===== src/rtl/cntry_vehicle_detector.sv =====
// Country-road vehicle detector: sensor synchronizer/debounce, vehicle queue and car-present request X.
// Optional stuck-sensor monitor (forces X high while the loop reads stuck) is enabled by SENSOR_STUCK_EN.
module cntry_vehicle_detector #(
    parameter int DEB_CYC   = 4,
    parameter int QW        = 4,
    parameter int SERVE_CYC = 2,
    parameter int MIN_GAP   = 8,
    parameter int STUCK_CYC = 64
) (
    input  logic          clock,
    input  logic          clear,
    input  logic          sensor_raw,
    input  logic [1:0]    cntry,
    output logic          X,
    output logic [QW-1:0] queue_cnt,
    output logic          overflow,
    output logic          sensor_fault
);
    localparam int DW = $clog2(DEB_CYC + 1);
    localparam int TW = $clog2(SERVE_CYC + 1);
    localparam int GW = $clog2(MIN_GAP + 1);
    localparam logic [DW-1:0] DEB_LAST = DW'(DEB_CYC - 1);
    localparam logic [TW-1:0] TMR_LAST = TW'(SERVE_CYC - 1);
    localparam logic [GW-1:0] GAP_LAST = GW'(MIN_GAP - 1);
    localparam logic [1:0]    GREEN    = 2'd2;

    typedef enum logic [1:0] {IDLE, REQUEST, SERVE, GAP} state_t;

    state_t        state;
    logic          sync_p0;
    logic          s_sync;
    logic          s_db;
    logic          s_db_p;
    logic [DW-1:0] deb_cnt;
    logic          arrive;
    logic [TW-1:0] tmr;
    logic [GW-1:0] gap_cnt;
    logic          x_q;
    logic          green;
    logic          depart;
    logic          fault_next;
    logic [QW:0]   q_step;

    // Returns {lost_arrival, next_count}; an arrival at full scale is dropped.
    function automatic logic [QW:0] queue_step(input logic [QW-1:0] q,
                                               input logic          arr,
                                               input logic          dep);
        logic [QW:0] r;
        r = {1'b0, q};
        if (arr && !dep) begin
            if (&q) r[QW] = 1'b1;
            else    r = {1'b0, q + QW'(1)};
        end else if (dep && !arr) begin
            r = {1'b0, q - QW'(1)};
        end
        return r;
    endfunction

    assign green  = (cntry == GREEN);
    assign depart = green && (tmr == TMR_LAST) && (queue_cnt != '0);
    assign q_step = queue_step(queue_cnt, arrive, depart);
    assign X      = x_q;

    // Synchronizer and debounce stage
    always_ff @(posedge clock or negedge clear) begin
        if (!clear) begin
            sync_p0 <= 1'b0;
            s_sync  <= 1'b0;
            s_db    <= 1'b0;
            deb_cnt <= '0;
        end else begin
            sync_p0 <= sensor_raw;
            s_sync  <= sync_p0;
            if (s_sync == s_db) begin
                deb_cnt <= '0;
            end else if (deb_cnt == DEB_LAST) begin
                s_db    <= ~s_db;
                deb_cnt <= '0;
            end else begin
                deb_cnt <= deb_cnt + DW'(1);
            end
        end
    end

    // Arrival edge detect, serve timer and queue stage
    always_ff @(posedge clock or negedge clear) begin
        if (!clear) begin
            s_db_p    <= 1'b0;
            arrive    <= 1'b0;
            tmr       <= '0;
            queue_cnt <= '0;
            overflow  <= 1'b0;
        end else begin
            s_db_p    <= s_db;
            arrive    <= s_db & ~s_db_p;
            if (!green || tmr == TMR_LAST) tmr <= '0;
            else                           tmr <= tmr + TW'(1);
            queue_cnt <= q_step[QW-1:0];
            if (q_step[QW]) overflow <= 1'b1;
        end
    end

    // Request FSM stage; X leaves this block already registered
    always_ff @(posedge clock or negedge clear) begin
        if (!clear) begin
            state   <= IDLE;
            gap_cnt <= '0;
            x_q     <= 1'b0;
        end else begin
            x_q     <= fault_next;
            gap_cnt <= '0;
            case (state)
                IDLE: begin
                    if (queue_cnt != '0) begin
                        state <= REQUEST;
                        x_q   <= 1'b1;
                    end
                end
                REQUEST: begin
                    x_q <= 1'b1;
                    if (green) state <= SERVE;
                end
                SERVE: begin
                    if (queue_cnt == '0) begin
                        state <= GAP;
                    end else begin
                        x_q <= 1'b1;
                        if (!green) state <= REQUEST;
                    end
                end
                GAP: begin
                    if (gap_cnt == GAP_LAST) state <= IDLE;
                    else                     gap_cnt <= gap_cnt + GW'(1);
                end
                default: state <= IDLE;
            endcase
        end
    end

`ifdef SENSOR_STUCK_EN
    localparam int SW = $clog2(STUCK_CYC + 1);
    localparam logic [SW-1:0] STUCK_LAST = SW'(STUCK_CYC - 1);
    localparam logic [SW-1:0] STUCK_MAX  = SW'(STUCK_CYC);

    logic [SW-1:0] stuck_cnt;
    logic          fault_q;

    // The fault holds for as long as the debounced sensor stays high
    assign fault_next   = s_db && (fault_q || stuck_cnt == STUCK_LAST);
    assign sensor_fault = fault_q;

    always_ff @(posedge clock or negedge clear) begin
        if (!clear) begin
            stuck_cnt <= '0;
            fault_q   <= 1'b0;
        end else begin
            fault_q <= fault_next;
            if (!s_db)                       stuck_cnt <= '0;
            else if (stuck_cnt != STUCK_MAX) stuck_cnt <= stuck_cnt + SW'(1);
        end
    end
`else
    assign fault_next   = 1'b0;
    assign sensor_fault = 1'b0;
`endif

endmodule


===== config.mk =====
export PLATFORM = ihp-sg13g2
export DESIGN_NAME = cntry_vehicle_detector
export DESIGN_NICKNAME = d
export VERILOG_FILES = /design/src/rtl/cntry_vehicle_detector.sv
export SDC_FILE = /design/constraint.sdc
export NUM_CORES = 1
export LEC_CHECK = 0
export ABC_AREA = 1
export CORE_AREA = 20 20 83 86
export DETAILED_ROUTE_END_ITERATION = 10
export DIE_AREA = 0 0 103 106
export DONT_BUFFER_PORTS = 1
export PLACE_DENSITY_LB_ADDON = 0.08
export REMOVE_ABC_BUFFERS = 1
export SLEW_MARGIN = 40
export SYNTH_ARGS = -nofsm -noshare
export SYNTH_HDL_FRONTEND = slang
export SYNTH_SLANG_ARGS = --single-unit

===== constraint.sdc =====
create_clock -name clock -period 3.1 [get_ports clock]
set_clock_uncertainty 0.2 [all_clocks]
set_input_delay 0.155 -clock clock [delete_from_list [all_inputs] [get_ports clock]]
set_output_delay 0.155 -clock clock [all_outputs]
set_load 0.05 [all_outputs]

===== ihp-sg13g2_excerpts/config.mk =====
# From ihp-sg13g2/config.mk (excerpt)
# The design's config.mk overrides what is set with ?=.
export DONT_USE_CELLS += \
sg13g2_lgcp_1 \
sg13g2_sighold \
sg13g2_slgcp_1 \
sg13g2_dfrbp_2
export CORE_MARGIN ?= 17.5
export PLACE_DENSITY ?= 0.65
export MIN_ROUTING_LAYER    ?= Metal2
export MAX_ROUTING_LAYER    ?= Metal5

===== ihp-sg13g2_excerpts/tech.lef =====
# From ihp-sg13g2/lef/sg13g2_tech.lef (excerpt)
LAYER Metal2
  TYPE ROUTING ;
  DIRECTION VERTICAL ;
  PITCH 0.48 ;
  WIDTH 0.20 ;
END Metal2
LAYER Metal3
  TYPE ROUTING ;
  DIRECTION HORIZONTAL ;
  PITCH 0.42 ;
  WIDTH 0.20 ;
END Metal3
LAYER Metal4
  TYPE ROUTING ;
  DIRECTION VERTICAL ;
  PITCH 0.48 ;
  WIDTH 0.20 ;
END Metal4
LAYER Metal5
  TYPE ROUTING ;
  DIRECTION HORIZONTAL ;
  PITCH 0.42 ;
  WIDTH 0.20 ;
END Metal5
# From ihp-sg13g2/lef/sg13g2_stdcell.lef (excerpt)
SITE CoreSite
  CLASS CORE ;
  SIZE 0.48 BY 3.78 ;
END CoreSite

===== ihp-sg13g2_excerpts/setRC.tcl =====
# From ihp-sg13g2/setRC.tcl (excerpt)
# Resistance in kohm and capacitance in pF, per um of wire. Final timing uses extracted values instead.
set_layer_rc -layer Metal2 -resistance 2.53519E-03 -capacitance 1.69121E-04
set_layer_rc -layer Metal3 -resistance 1.54329E-03 -capacitance 1.82832E-04
set_layer_rc -layer Metal4 -resistance 6.31424E-04 -capacitance 1.66454E-04
set_layer_rc -layer Metal5 -resistance 6.84051E-04 -capacitance 8.57431E-05
set_wire_rc -signal -resistance 2.07259E-03 -capacitance 1.73072E-04
set_wire_rc -clock -resistance 2.48603E-03 -capacitance 1.44812E-04

===== ihp-sg13g2_excerpts/cells.lib =====
/* An excerpt, not the whole library; the values are those that the flow read. Cells: for some kinds
   of gate, the type with the most total area after synthesis (run 1). Some cells of the worst setup
   path after synthesis (run 1) are included. Delay tables are given for some arcs of that path, cut
   to the rows and columns near its slews and loads. Of an arc's conditions, only those that set its
   delay on the path are kept. Further tables are examples, with their first few index points only.
   Everything else is left out. */
/* ihp-sg13g2/lib/sg13g2_stdcell_typ_1p20V_25C.lib */
library (sg13g2_stdcell_typ_1p20V_25C) {
  delay_model : table_lookup;
  capacitive_load_unit (1,pf);
  leakage_power_unit : "1pW";
  time_unit : "1ns";
  voltage_unit : "1V";
  input_threshold_pct_fall : 50;
  input_threshold_pct_rise : 50;
  nom_temperature : 25;
  nom_voltage : 1.2;
  output_threshold_pct_fall : 50;
  output_threshold_pct_rise : 50;
  slew_lower_threshold_pct_fall : 20;
  slew_lower_threshold_pct_rise : 20;
  slew_upper_threshold_pct_fall : 80;
  slew_upper_threshold_pct_rise : 80;
  operating_conditions (sg13g2_stdcell_typ_1p20V_25C) {
    process : 1;
    temperature : 25;
    voltage : 1.2;
  }
  lu_table_template (TIMING_DELAY_7x7ds1) {
    variable_1 : input_net_transition;
    variable_2 : total_output_net_capacitance;
  }
  power_lut_template (passive_POWER_7x1ds1) {
    variable_1 : input_transition_time;
  }
  cell (sg13g2_a22oi_1) {
    area : 10.8486;
    pin (Y) {
      direction : "output";
      function : "!((A1*A2)+(B1*B2))";
      timing () {
        related_pin : "A1";
        timing_sense : negative_unate;
        timing_type : combinational;
        when : "(A2 * B1)";
        cell_rise (TIMING_DELAY_7x7ds1) {
          index_1 ("0.0186, 0.0966, 0.174");
          index_2 ("0.001, 0.0234");
          values ( \
            "0.0540753, 0.18555", \
            "0.082028, 0.218856", \
            "0.0986505, 0.246579" \
          );
        }
      }
    }
    pin (A1) {
      direction : "input";
      capacitance : 0.00310361;
      rise_capacitance : 0.00308057;
      fall_capacitance : 0.00312665;
    }
    pin (A2) {
      direction : "input";
      capacitance : 0.00309569;
      rise_capacitance : 0.00314706;
      fall_capacitance : 0.00304433;
    }
    pin (B1) {
      direction : "input";
      capacitance : 0.00303787;
      rise_capacitance : 0.00317505;
      fall_capacitance : 0.0029007;
    }
    pin (B2) {
      direction : "input";
      capacitance : 0.00301539;
      rise_capacitance : 0.00307879;
      fall_capacitance : 0.002952;
    }
  }
  cell (sg13g2_buf_4) {
    area : 14.5152;
    pin (X) {
      direction : "output";
      function : "A";
      timing () {
        related_pin : "A";
        timing_sense : positive_unate;
        timing_type : combinational;
        cell_rise (TIMING_DELAY_7x7ds1) {
          index_1 ("0.0186, 0.0966");
          index_2 ("0.001, 0.0936");
          values ( \
            "0.0708627, 0.146472", \
            "0.112562, 0.189354" \
          );
        }
      }
    }
    pin (A) {
      direction : "input";
      capacitance : 0.00370215;
      rise_capacitance : 0.0038592;
      fall_capacitance : 0.00354511;
    }
  }
  cell (sg13g2_dfrbpq_1) {
    area : 48.9888;
    cell_leakage_power : 510.516;
    pin (Q) {
      direction : "output";
      function : "IQ";
      timing () {
        related_pin : "CLK";
        timing_sense : non_unate;
        timing_type : rising_edge;
        cell_rise (TIMING_DELAY_7x7ds1) {
          index_1 ("0.0186, 0.0966");
          index_2 ("0.039, 0.0648, 0.108");
          values ( \
            "0.264872, 0.336742, 0.456284", \
            "0.303134, 0.374646, 0.494267" \
          );
        }
      }
    }
    pin (CLK) {
      direction : "input";
      capacitance : 0.00276968;
      rise_capacitance : 0.00296935;
      fall_capacitance : 0.00253673;
      internal_power () {
        rise_power (passive_POWER_7x1ds1) {
          index_1 ("0.0186, 0.0966");
          values ( \
            "0.0110468, 0.0106605" \
          );
        }
      }
    }
    pin (D) {
      direction : "input";
      capacitance : 0.00141962;
      rise_capacitance : 0.00140953;
      fall_capacitance : 0.00142972;
    }
    pin (RESET_B) {
      direction : "input";
      capacitance : 0.00508666;
      rise_capacitance : 0.00509659;
      fall_capacitance : 0.00507838;
    }
    ff (IQ,IQN) {
      clear : "RESET_B'";
      clocked_on : "CLK";
      next_state : "D";
    }
  }
  cell (sg13g2_inv_1) {
    area : 5.4432;
    cell_leakage_power : 63.0032;
    pin (Y) {
      direction : "output";
      function : "!(A)";
    }
    pin (A) {
      direction : "input";
      capacitance : 0.00286745;
      rise_capacitance : 0.0029192;
      fall_capacitance : 0.00281571;
    }
  }
  cell (sg13g2_nand2_1) {
    area : 7.2576;
    cell_leakage_power : 81.2456;
    pin (Y) {
      direction : "output";
      function : "!(A*B)";
      timing () {
        related_pin : "B";
        timing_sense : negative_unate;
        timing_type : combinational;
        cell_rise (TIMING_DELAY_7x7ds1) {
          index_1 ("0.0186, 0.0966");
          index_2 ("0.001, 0.0234");
          values ( \
            "0.0264791, 0.090237", \
            "0.0522366, 0.133473" \
          );
        }
      }
    }
    pin (A) {
      direction : "input";
      capacitance : 0.00288593;
      rise_capacitance : 0.00292764;
      fall_capacitance : 0.00284422;
    }
    pin (B) {
      direction : "input";
      capacitance : 0.00297812;
      rise_capacitance : 0.00309603;
      fall_capacitance : 0.0028602;
    }
  }
  cell (sg13g2_nor2_1) {
    area : 7.2576;
    cell_leakage_power : 82.9235;
    pin (Y) {
      direction : "output";
      function : "!(A+B)";
      timing () {
        related_pin : "A";
        timing_sense : negative_unate;
        timing_type : combinational;
        cell_fall (TIMING_DELAY_7x7ds1) {
          index_1 ("0.174, 0.3294");
          index_2 ("0.001, 0.0234");
          values ( \
            "0.0665129, 0.158645", \
            "0.0866908, 0.21205" \
          );
        }
      }
    }
    pin (A) {
      direction : "input";
      capacitance : 0.00304068;
      rise_capacitance : 0.00301218;
      fall_capacitance : 0.00306918;
    }
    pin (B) {
      direction : "input";
      capacitance : 0.00291906;
      rise_capacitance : 0.00299277;
      fall_capacitance : 0.00284534;
    }
  }
}

## Word level (Yosys, flattened, before mapping)

Cells that the tools add are included.

| cells by class | value |
|---|---|
| add/subtract/negate cells | 5 |
| equality and inequality tests | 13 |
| multiplexer cells | 18 |
| bitwise operators | 4 |
| reduce and logical (&&, ||, !) cells | 16 |

Operator list:

| kind | count |
|---|---|
| 4-bit 2-to-1 mux | 4 |
| 2-bit 2-to-1 mux | 6 |
| 4-bit by 1-bit adder with 4-bit output (second input constant) | 2 |
| 2-bit != test (second input constant) | 4 |
| 2-bit case mux with 4 select lines | 1 |
| 4-bit AND reduction | 2 |
| 2-bit == test (second input constant) | 3 |
| 3-bit 2-to-1 mux | 2 |
| 5-bit 2-to-1 mux | 1 |
| 2-bit by 1-bit == test with 1-bit output (second input constant) | 2 |
| 4-bit by 3-bit == test with 1-bit output (second input constant) | 1 |
| 1-bit logical AND | 4 |
| 4-bit zero test | 1 |
| 2-bit AND reduction | 2 |
| 4-bit nonzero test | 1 |
| 4-bit by 1-bit subtractor with 4-bit output (second input constant) | 1 |
| 3-bit by 1-bit adder with 3-bit output (second input constant) | 1 |
| 3-bit by 2-bit == test with 1-bit output (second input constant) | 1 |
| 1-bit zero test | 3 |
| 1-bit 2-to-1 mux | 3 |
| 3-bit != test (second input constant) | 1 |
| 1-bit inverter | 3 |
| 1-bit case mux with 3 select lines | 1 |
| 2-bit by 1-bit adder with 2-bit output (second input constant) | 1 |
| other kinds (5) | 5 |

| word-level totals | value |
|---|---|
| flip-flop bits (word level) | 22 |
| output and inout port bits | 7 |

## Depth between registers and ports, before layout

Gate-level depths: netlist (run 1).

| depth | value |
|---|---|
| depth after elaboration | 7 |
| gate-level depth with buffers | 10 |
| mapped depth without buffers | 10 |

## Least setup slack after synthesis (run 1)

Ideal clock, no wire load.

| path | value |
|---|---|
| path kind | reg-to-reg |
| start | register queue_cnt[0] |
| end | register queue_cnt[3] |
| library setup time | 0.120 ns |
| arrival time | 1.094 ns |
| slack | 1.687 ns |
| cell stages (with the launch flop) | 9 |
| period minus slack after synthesis | 1.413 ns |
| cells stage by stage | dfrbpq_1 -> nor2_1 -> nand2_1 -> nand3_1 -> or2_1 -> a22oi_1 -> buf_4 -> nand2b_1 -> nand2_1 |

| between the ends | value |
|---|---|
| cells in the longest elaborated chain, start to end | 6 |
| elaborated cells between the ends (all ways) | 14 |
| classes of those cells | add/sub (2); eq/ne (1); mux (3); reduce/logical (8) |

Ends and longest elaborated chain:

| item | line | RTL |
|---|---|---|
| start: declaration | 15 | `output logic [QW-1:0] queue_cnt,` |
| start signal: assignment | 98 | `queue_cnt <= q_step[QW-1:0];` |
| branches (longest 6 deep; another with 4-bit by 1-bit subtractor with 4-bit output) | - |  |

Parallel ways; which one is timed is not known. The select of a mux whose other input is x is not followed.
A chain may end at the register's enable or synchronous reset.

## Worst setup path after layout (run 1)

Same ends and word-level chain as after synthesis.

## The excerpt's cells in the synthesized netlist (run 1)

Cells by type:

| library cell | count | area of all instances (sq um) |
|---|---|---|
| dfrbpq_1 | 22 | 1077.8 |
| nand2_1 | 14 | 101.6 |
| nor2_1 | 13 | 94.3 |
| inv_1 | 14 | 76.2 |
| buf_4 | 1 | 14.5 |
| a22oi_1 | 1 | 10.8 |
| other types (15) | 41 | 404.6 |
| total | 106 | 1779.9 |

## Slew, load and delay along the worst setup path after synthesis (run 1)

Ideal clock, no wire load.

| start of the path | value |
|---|---|
| path kind | reg-to-reg |
| launch clock arrival | 0.0000 ns |

Arcs:

| library cell | timing arc | edges | slew at the input (ns) | fanout | load capacitance (pF) | arc delay (ns) |
|---|---|---|---|---|---|---|
| dfrbpq_1 | CLK->Q | rise->rise | 0.0000 | 5 | 0.0647 | 0.3274 |
| nor2_1 | A->Y | rise->fall | 0.2686 | 1 | 0.0029 | 0.0881 |
| nand2_1 | B->Y | fall->rise | 0.0613 | 3 | 0.0088 | 0.0662 |
| nand3_1 | A->Y | rise->fall | 0.0564 | 6 | 0.0167 | 0.1554 |
| or2_1 | B->X | fall->fall | 0.1607 | 1 | 0.0031 | 0.1431 |
| a22oi_1 | A1->Y | fall->rise | 0.0323 | 1 | 0.0039 | 0.0759 |
| buf_4 | A->X | rise->rise | 0.0755 | 7 | 0.0227 | 0.1192 |
| nand2b_1 | A_N->Y | rise->rise | 0.0417 | 1 | 0.0031 | 0.0681 |
| nand2_1 | B->Y | rise->fall | 0.0606 | 1 | 0.0014 | 0.0502 |

| end of the path | value |
|---|---|
| arrival time | 1.0936 ns |
| data required time | 2.7802 ns |
| slack | 1.6865 ns |

==> impl_results.md, run 1 <==
* Power, Total at 0.000896 W
* Sink Count at 22
* Cells after Synth at 106
* Cell Pwr Density at 469 mW/mm^2
* Vias after detailed routing at 665
* WP data required at 2.99 ns
* Post-route ant nets at 0
* Max clock buf depth at 2
* Reg clk slew, reported paths at 0.06 ns
* Detailed Route WL at 2500 um
* Rows at 16
* Post-synthesis sequential area ratio at 60.6%
* Vias in the first global route at 644
* Setup ws final at 1.47 ns
* Cell mode on critical path: nand2_1
* Cells along the critical path: nor2_1 > nand2_1 > nand3_1 > or2_1 > a22oi_1 > nand2b_1 > nand2_1
* H-tree lvl count at 2
* Initial antenna violation count at 0
* Fmax at 614 MHz
* Flop and latch count out of synthesis at 22
* TAP cells at 0
* Max transition margin at 87.8%
* Mean Syn Cell Area at 16.8 sq um
* CTS tree: built
* Area growth, synth to finish at 7.24%
* FF/Latch Area at 0.00108 sq mm
* Critical Path End Type: register
* Synth area leaders: dfrbpq_1 (61%), nand2_1 (5.7%), nor2_1 (5.3%), inv_1 (4.3%), a21oi_1 (3.6%)
* Resize count post-CTS at 0
* HPWL after detailed placement at 1690 um
* Fillers at 220
* Final setup violation count at 0
* Pre-CTS setup slack at 1.47 ns
* Buffers on Ports at 0
* Worst-skew pair later-pin latency at 0.21 ns
* DR pass1 iterations at 4
* Fin. Hold Viols at 0
* Crit Path Category: reg2reg
* CTS buffer count at 5
* Status: complete, no violations
* Total GRT Usage at 3.51%
* Library cells used by synthesis at 21
* Metal4 wire length at 5 um
* Die W at 103 um
* Metal3 wire len at 1120 um
* Worst IR drop on VDD at 3.41 mV
* I/O Pins at 12
* Commonest non-fill, non-tap cells in the layout: dfrbpq_1 (22), inv_1 (16), nand2_1 (14)
* Setup TNS at 0 ns
* Crit share post-route at 52.6%
* Metal2 wire length at 1370 um
* Slowest cell on crit path: dfrbpq_1
* Hold Path Class: reg2reg
* Routed len/inst at 21.0 um
* DRC viols at 0
* Core area at 0.00377 sq mm
* Ys Warns at 1
* Die height at 106 um
* Root Driver: buf_2
* RSZ-0062 raised after global routing: no
* Pin count of the biggest net entering global routing at 23
* Max Slew Vio Count at 0
* Fin nets at 124
* Tmin final at 1.63 ns
* Setup Fix Bufs, Post-CTS at 0
* CP arrival at 1.52 ns
* Slowest Stage Delay on Critical Path at 0.38 ns
* Share of layout cells above drive strength 1 at 5.88%
* Actual slew at the worst max-slew pin at 0.305 ns
* Core Util, Final at 50.6%
* Area of the multi-input gates at 590 sq um
* Synth area leader: dfrbpq_1
* First-pass GRT wire length at 3990 um
* Final GP Congestion at 0.476
* Initial Util at 47.2%
* Max_cap viols at 0
* DRT iter0 DRCs at 25
* Max FO, Critical Path at 7
* Synth top area share at 60.6%
* Most common cell after layout, fill and taps aside: dfrbpq_1
* Die Area at 0.0109 sq mm
* Mapped Area at 0.00178 sq mm
* Crit start category: register
* Drt via density at 5.59
* Grt ovf at 0
* N_diodes at 0
* Static leakage at 123 nW
* Max-fanout violation count at 0
==> what timing repair did <==
item	4_1_cts	5_1_grt
endpoints found under the setup margin	0	0
hold buffers	4	0
hold endpoints to repair	26	0
==> cells by family after synthesis <==
group	synth area share, %
XOR/XNOR	4.89
AO/OA/AOI/OAI	6.42
other	0.408
buffers and inverters	5.91
AND/OR/NAND/NOR	21.8
flip-flops	60.6
==> area by class of cell <==
cell class | instances | area share, %
flip-flops and latches | 22 | 56.5
multi-input cells | 66 | 30.9
repair buffers | 8 | 4.94
inverters | 15 | 4.37
clock buffers | 5 | 2.38
clock inverters | 2 | 0.570
tie cells | 1 | 0.380
==> critical path: cells and delay by family, from the launching register on <==
family	cells	cell delay [ns]
AOI/OAI and AO/OA	1	0.22
DFF	1	0.38
and+or+nand+nor	6	0.73
==> layer usage <==
metal	share of wire (%)	vias up	GRT usage, %
Metal5	0	-	0
Metal2	55	286	9.06
Metal4	0.20	0	0
Metal3	45	4	5.50
Metal1	-	375	-
==> Yosys cell counts <==
| cell | count |
|---|---|
| buf_4 | 1 |
| o21ai_1 | 3 |
| xnor2_1 | 4 |
| nand2b_1 | 1 |
| nand2_1 | 14 |
| xor2_1 | 2 |
| or2_1 | 1 |
| and2_1 | 1 |
| nor3_1 | 6 |
| nor2_2 | 1 |
| buf_1 | 1 |
| a21o_1 | 1 |
| tielo | 1 |
| inv_2 | 1 |
| nand3_1 | 7 |
| nor2_1 | 13 |
| nor2b_1 | 4 |
| a21oi_1 | 7 |
| dfrbpq_1 | 22 |
| inv_1 | 14 |
| a22oi_1 | 1 |
==> flip-flops by register name (all words and copies together), names as in the netlist <==
| name | cells |
|---|---|
| queue_cnt | 4 |
| s_db | 1 |
| deb_cnt | 3 |
| tmr | 2 |
| state | 2 |
| s_db_p | 1 |
| gap_cnt | 4 |
| arrive | 1 |
| s_sync | 1 |
| sync_p0 | 1 |
| X | 1 |
| overflow | 1 |
==> metrics by stage <==
stage               hold WS (ns)  cells  instance area [sq um]
floorplan                -0.0164    104                   1760
global placement         -0.0129    104                   1760
detailed placement       -0.0126    104                   1760
CTS                      0.00741    115                   1880
global route              0.0144    119                   1910
finish                   0.00365    119                   1910
==> path summary, 6_finish.rpt <==
path	startpoint	to	slack, ns	depth (start not counted)
max in group asynchronous	clear	deb_cnt[2]	1.87	4
max reg2reg	queue_cnt[0]	queue_cnt[3]	1.47	7
min	sync_p0	s_sync	0.004	0
min reg2reg	sync_p0	s_sync	0.004	0
min in group asynchronous	clear	state[1]	0.36	2
max	queue_cnt[0]	queue_cnt[3]	1.47	7
==> report_power, final <==
part | switching, W | internal, W
clock network | 0.0000583 | 0.0000341
logic | 0.000108 | 0.0000828
registers | 0.000110 | 0.000503
Power figures use the tool's default switching activity.
==> run 2: changes to the inputs <==
==> constraint.sdc (replaced) <==
create_clock -name clock -period 1.6 [get_ports clock]
set_clock_uncertainty 0.2 [all_clocks]
set_input_delay 0.08 -clock clock [delete_from_list [all_inputs] [get_ports clock]]
set_output_delay 0.08 -clock clock [all_outputs]
set_load 0.05 [all_outputs]
==> impl_results.md, run 2 (synthesis gave the netlist of run 1 again) <==
* Status: complete, no violations
* Metal3 GRT Util at 5.04%
* Setup slack, reg-to-reg at 0.20 ns
* Biggest registers after layout: gap_cnt x4, queue_cnt x4, deb_cnt x3
* Sink Count at 22
* Final setup violation count at 0
* Most Used Layer, Global Route: Metal2
* CP arrival at 1.39 ns
* Reg clk slew, reported paths at 0.07 ns
* Worst-skew pair later-pin latency at 0.20 ns
* Drt via density at 5.39
* Crit start category: input port
* Pin count of the biggest net entering global routing at 23
* Core area at 0.00377 sq mm
* Actual slew at the worst max-slew pin at 0.287 ns
* Resize count post-CTS at 0
* Area growth, synth to finish at 8.46%
* Max transition margin at 88.5%
* Fillers at 235
* Die height at 106 um
* Hold buffers post-CTS at 4
* Final GP Congestion at 0.476
* TAP cells at 0
* First-pass GRT wire length at 3850 um
* Max FO, Critical Path at 3
* Finished Layout Cells at 122
* Core Util, Final at 51.2%
* Max clock buf depth at 2
* Share of layout cells above drive strength 1 at 5.74%
* Most common cell after layout, fill and taps aside: dfrbpq_1
* Grt ovf at 0
* Root Driver: buf_2
* Crit share post-route at 94.1%
* FF/Latch Area at 0.00108 sq mm
* DR pass1 iterations at 4
* Post-route ant nets at 0
* Metal4 Usage GRT at 0%
* CTS tree: built
* Tmin final at 1.51 ns
* DRC viols at 0
* Worst hold start: sync_p0
* Worst IR drop on VDD at 4.41 mV
* Crit path from: cntry[0]
* RSZ-0062 raised after global routing: no
* Commonest non-fill, non-tap cells in the layout: dfrbpq_1 (22), inv_1 (16), nand2_1 (14)
* Area of the multi-input gates at 590 sq um
* Routed len/inst at 19.8 um
* Power, Total at 0.00175 W
* Total GRT Usage at 3.43%
* Die Area at 0.0109 sq mm
* Critical Path End Type: register
* Fin nets at 127
* I/O Pins at 12
* WP data required at 1.49 ns
* Hold Path Class: reg2reg
* Initial Util at 47.2%
* Max Slew Vio Count at 0
* Fmax at 664 MHz
* DRT iter0 DRCs at 39
* Cell Pwr Density at 909 mW/mm^2
* Worst Hold Slack at 0.00210 ns
* CTS buffer count at 5
* Rows at 16
* Initial antenna violation count at 0
* HPWL after detailed placement at 1710 um
* N_diodes at 0
* Detailed Route WL at 2420 um
* GRT Metal2 Usage at 9.33%
* H-tree lvl count at 2
* Setup TNS at 0 ns
* Setup Fix Bufs, Post-CTS at 0
* Vias in the first global route at 647
* Static leakage at 118 nW
* Max-fanout violation count at 0
* Max_cap viols at 0
* Crit Path Category: in2reg
* Die W at 103 um
* Placed insts at 108
* Buffers on Ports at 0
* R2R Path Start: queue_cnt[0]
* Vias after detailed routing at 658
* Fin. Hold Viols at 0
## run 2: worst max-delay path, stage by stage
cell and delay (ns):
dlygate4sd3_1 0.37, nor2_2 0.08, dlygate4sd3_1 0.39, nor2_1 0.04, nor3_1 0.15, nand2_1 0.11
o21ai_1 0.11, o21ai_1 0.06
## run 2: power by group
group          switching, W  internal (W)
Combinational      0.000318      0.000174
Sequential         0.000107      0.000973
Clock              0.000115     0.0000662
## run 2: metal layers
metal   vias up  routed length (um)
Metal5        -                   0
Metal4        0                  14
Metal3        4                1020
Metal2      271                1380
Metal1      383                   -
## run 2: area by class of cell
cell class                      instances  area share [%]
Timing Repair Buffer                   11            6.02
Clock inverter                          2           0.564
Clock buffer                            5            2.35
Tie cell                                1           0.376
Inverter                               15            4.32
Multi-Input combinational cell         66            30.5
Sequential cell                        22            55.8
## run 2: worst paths after layout
kind	end	depth (start not counted)
setup / recovery	state[1]	8
hold / removal	s_sync	0
setup reg to reg	queue_cnt[3]	6
hold reg to reg	s_sync	0
max in group asynchronous	deb_cnt[1]	3
min in group asynchronous	gap_cnt[1]	2
## run 2: per-stage QoR
stage / worst slack (ns) / area, sq um
after CTS: 0.102 / 1910
after detailed placement: 0.224 / 1790
after global placement: 0.218 / 1790
final: 0.0944 / 1930
after floorplan: 0.139 / 1760
after global routing: 0.0285 / 1930
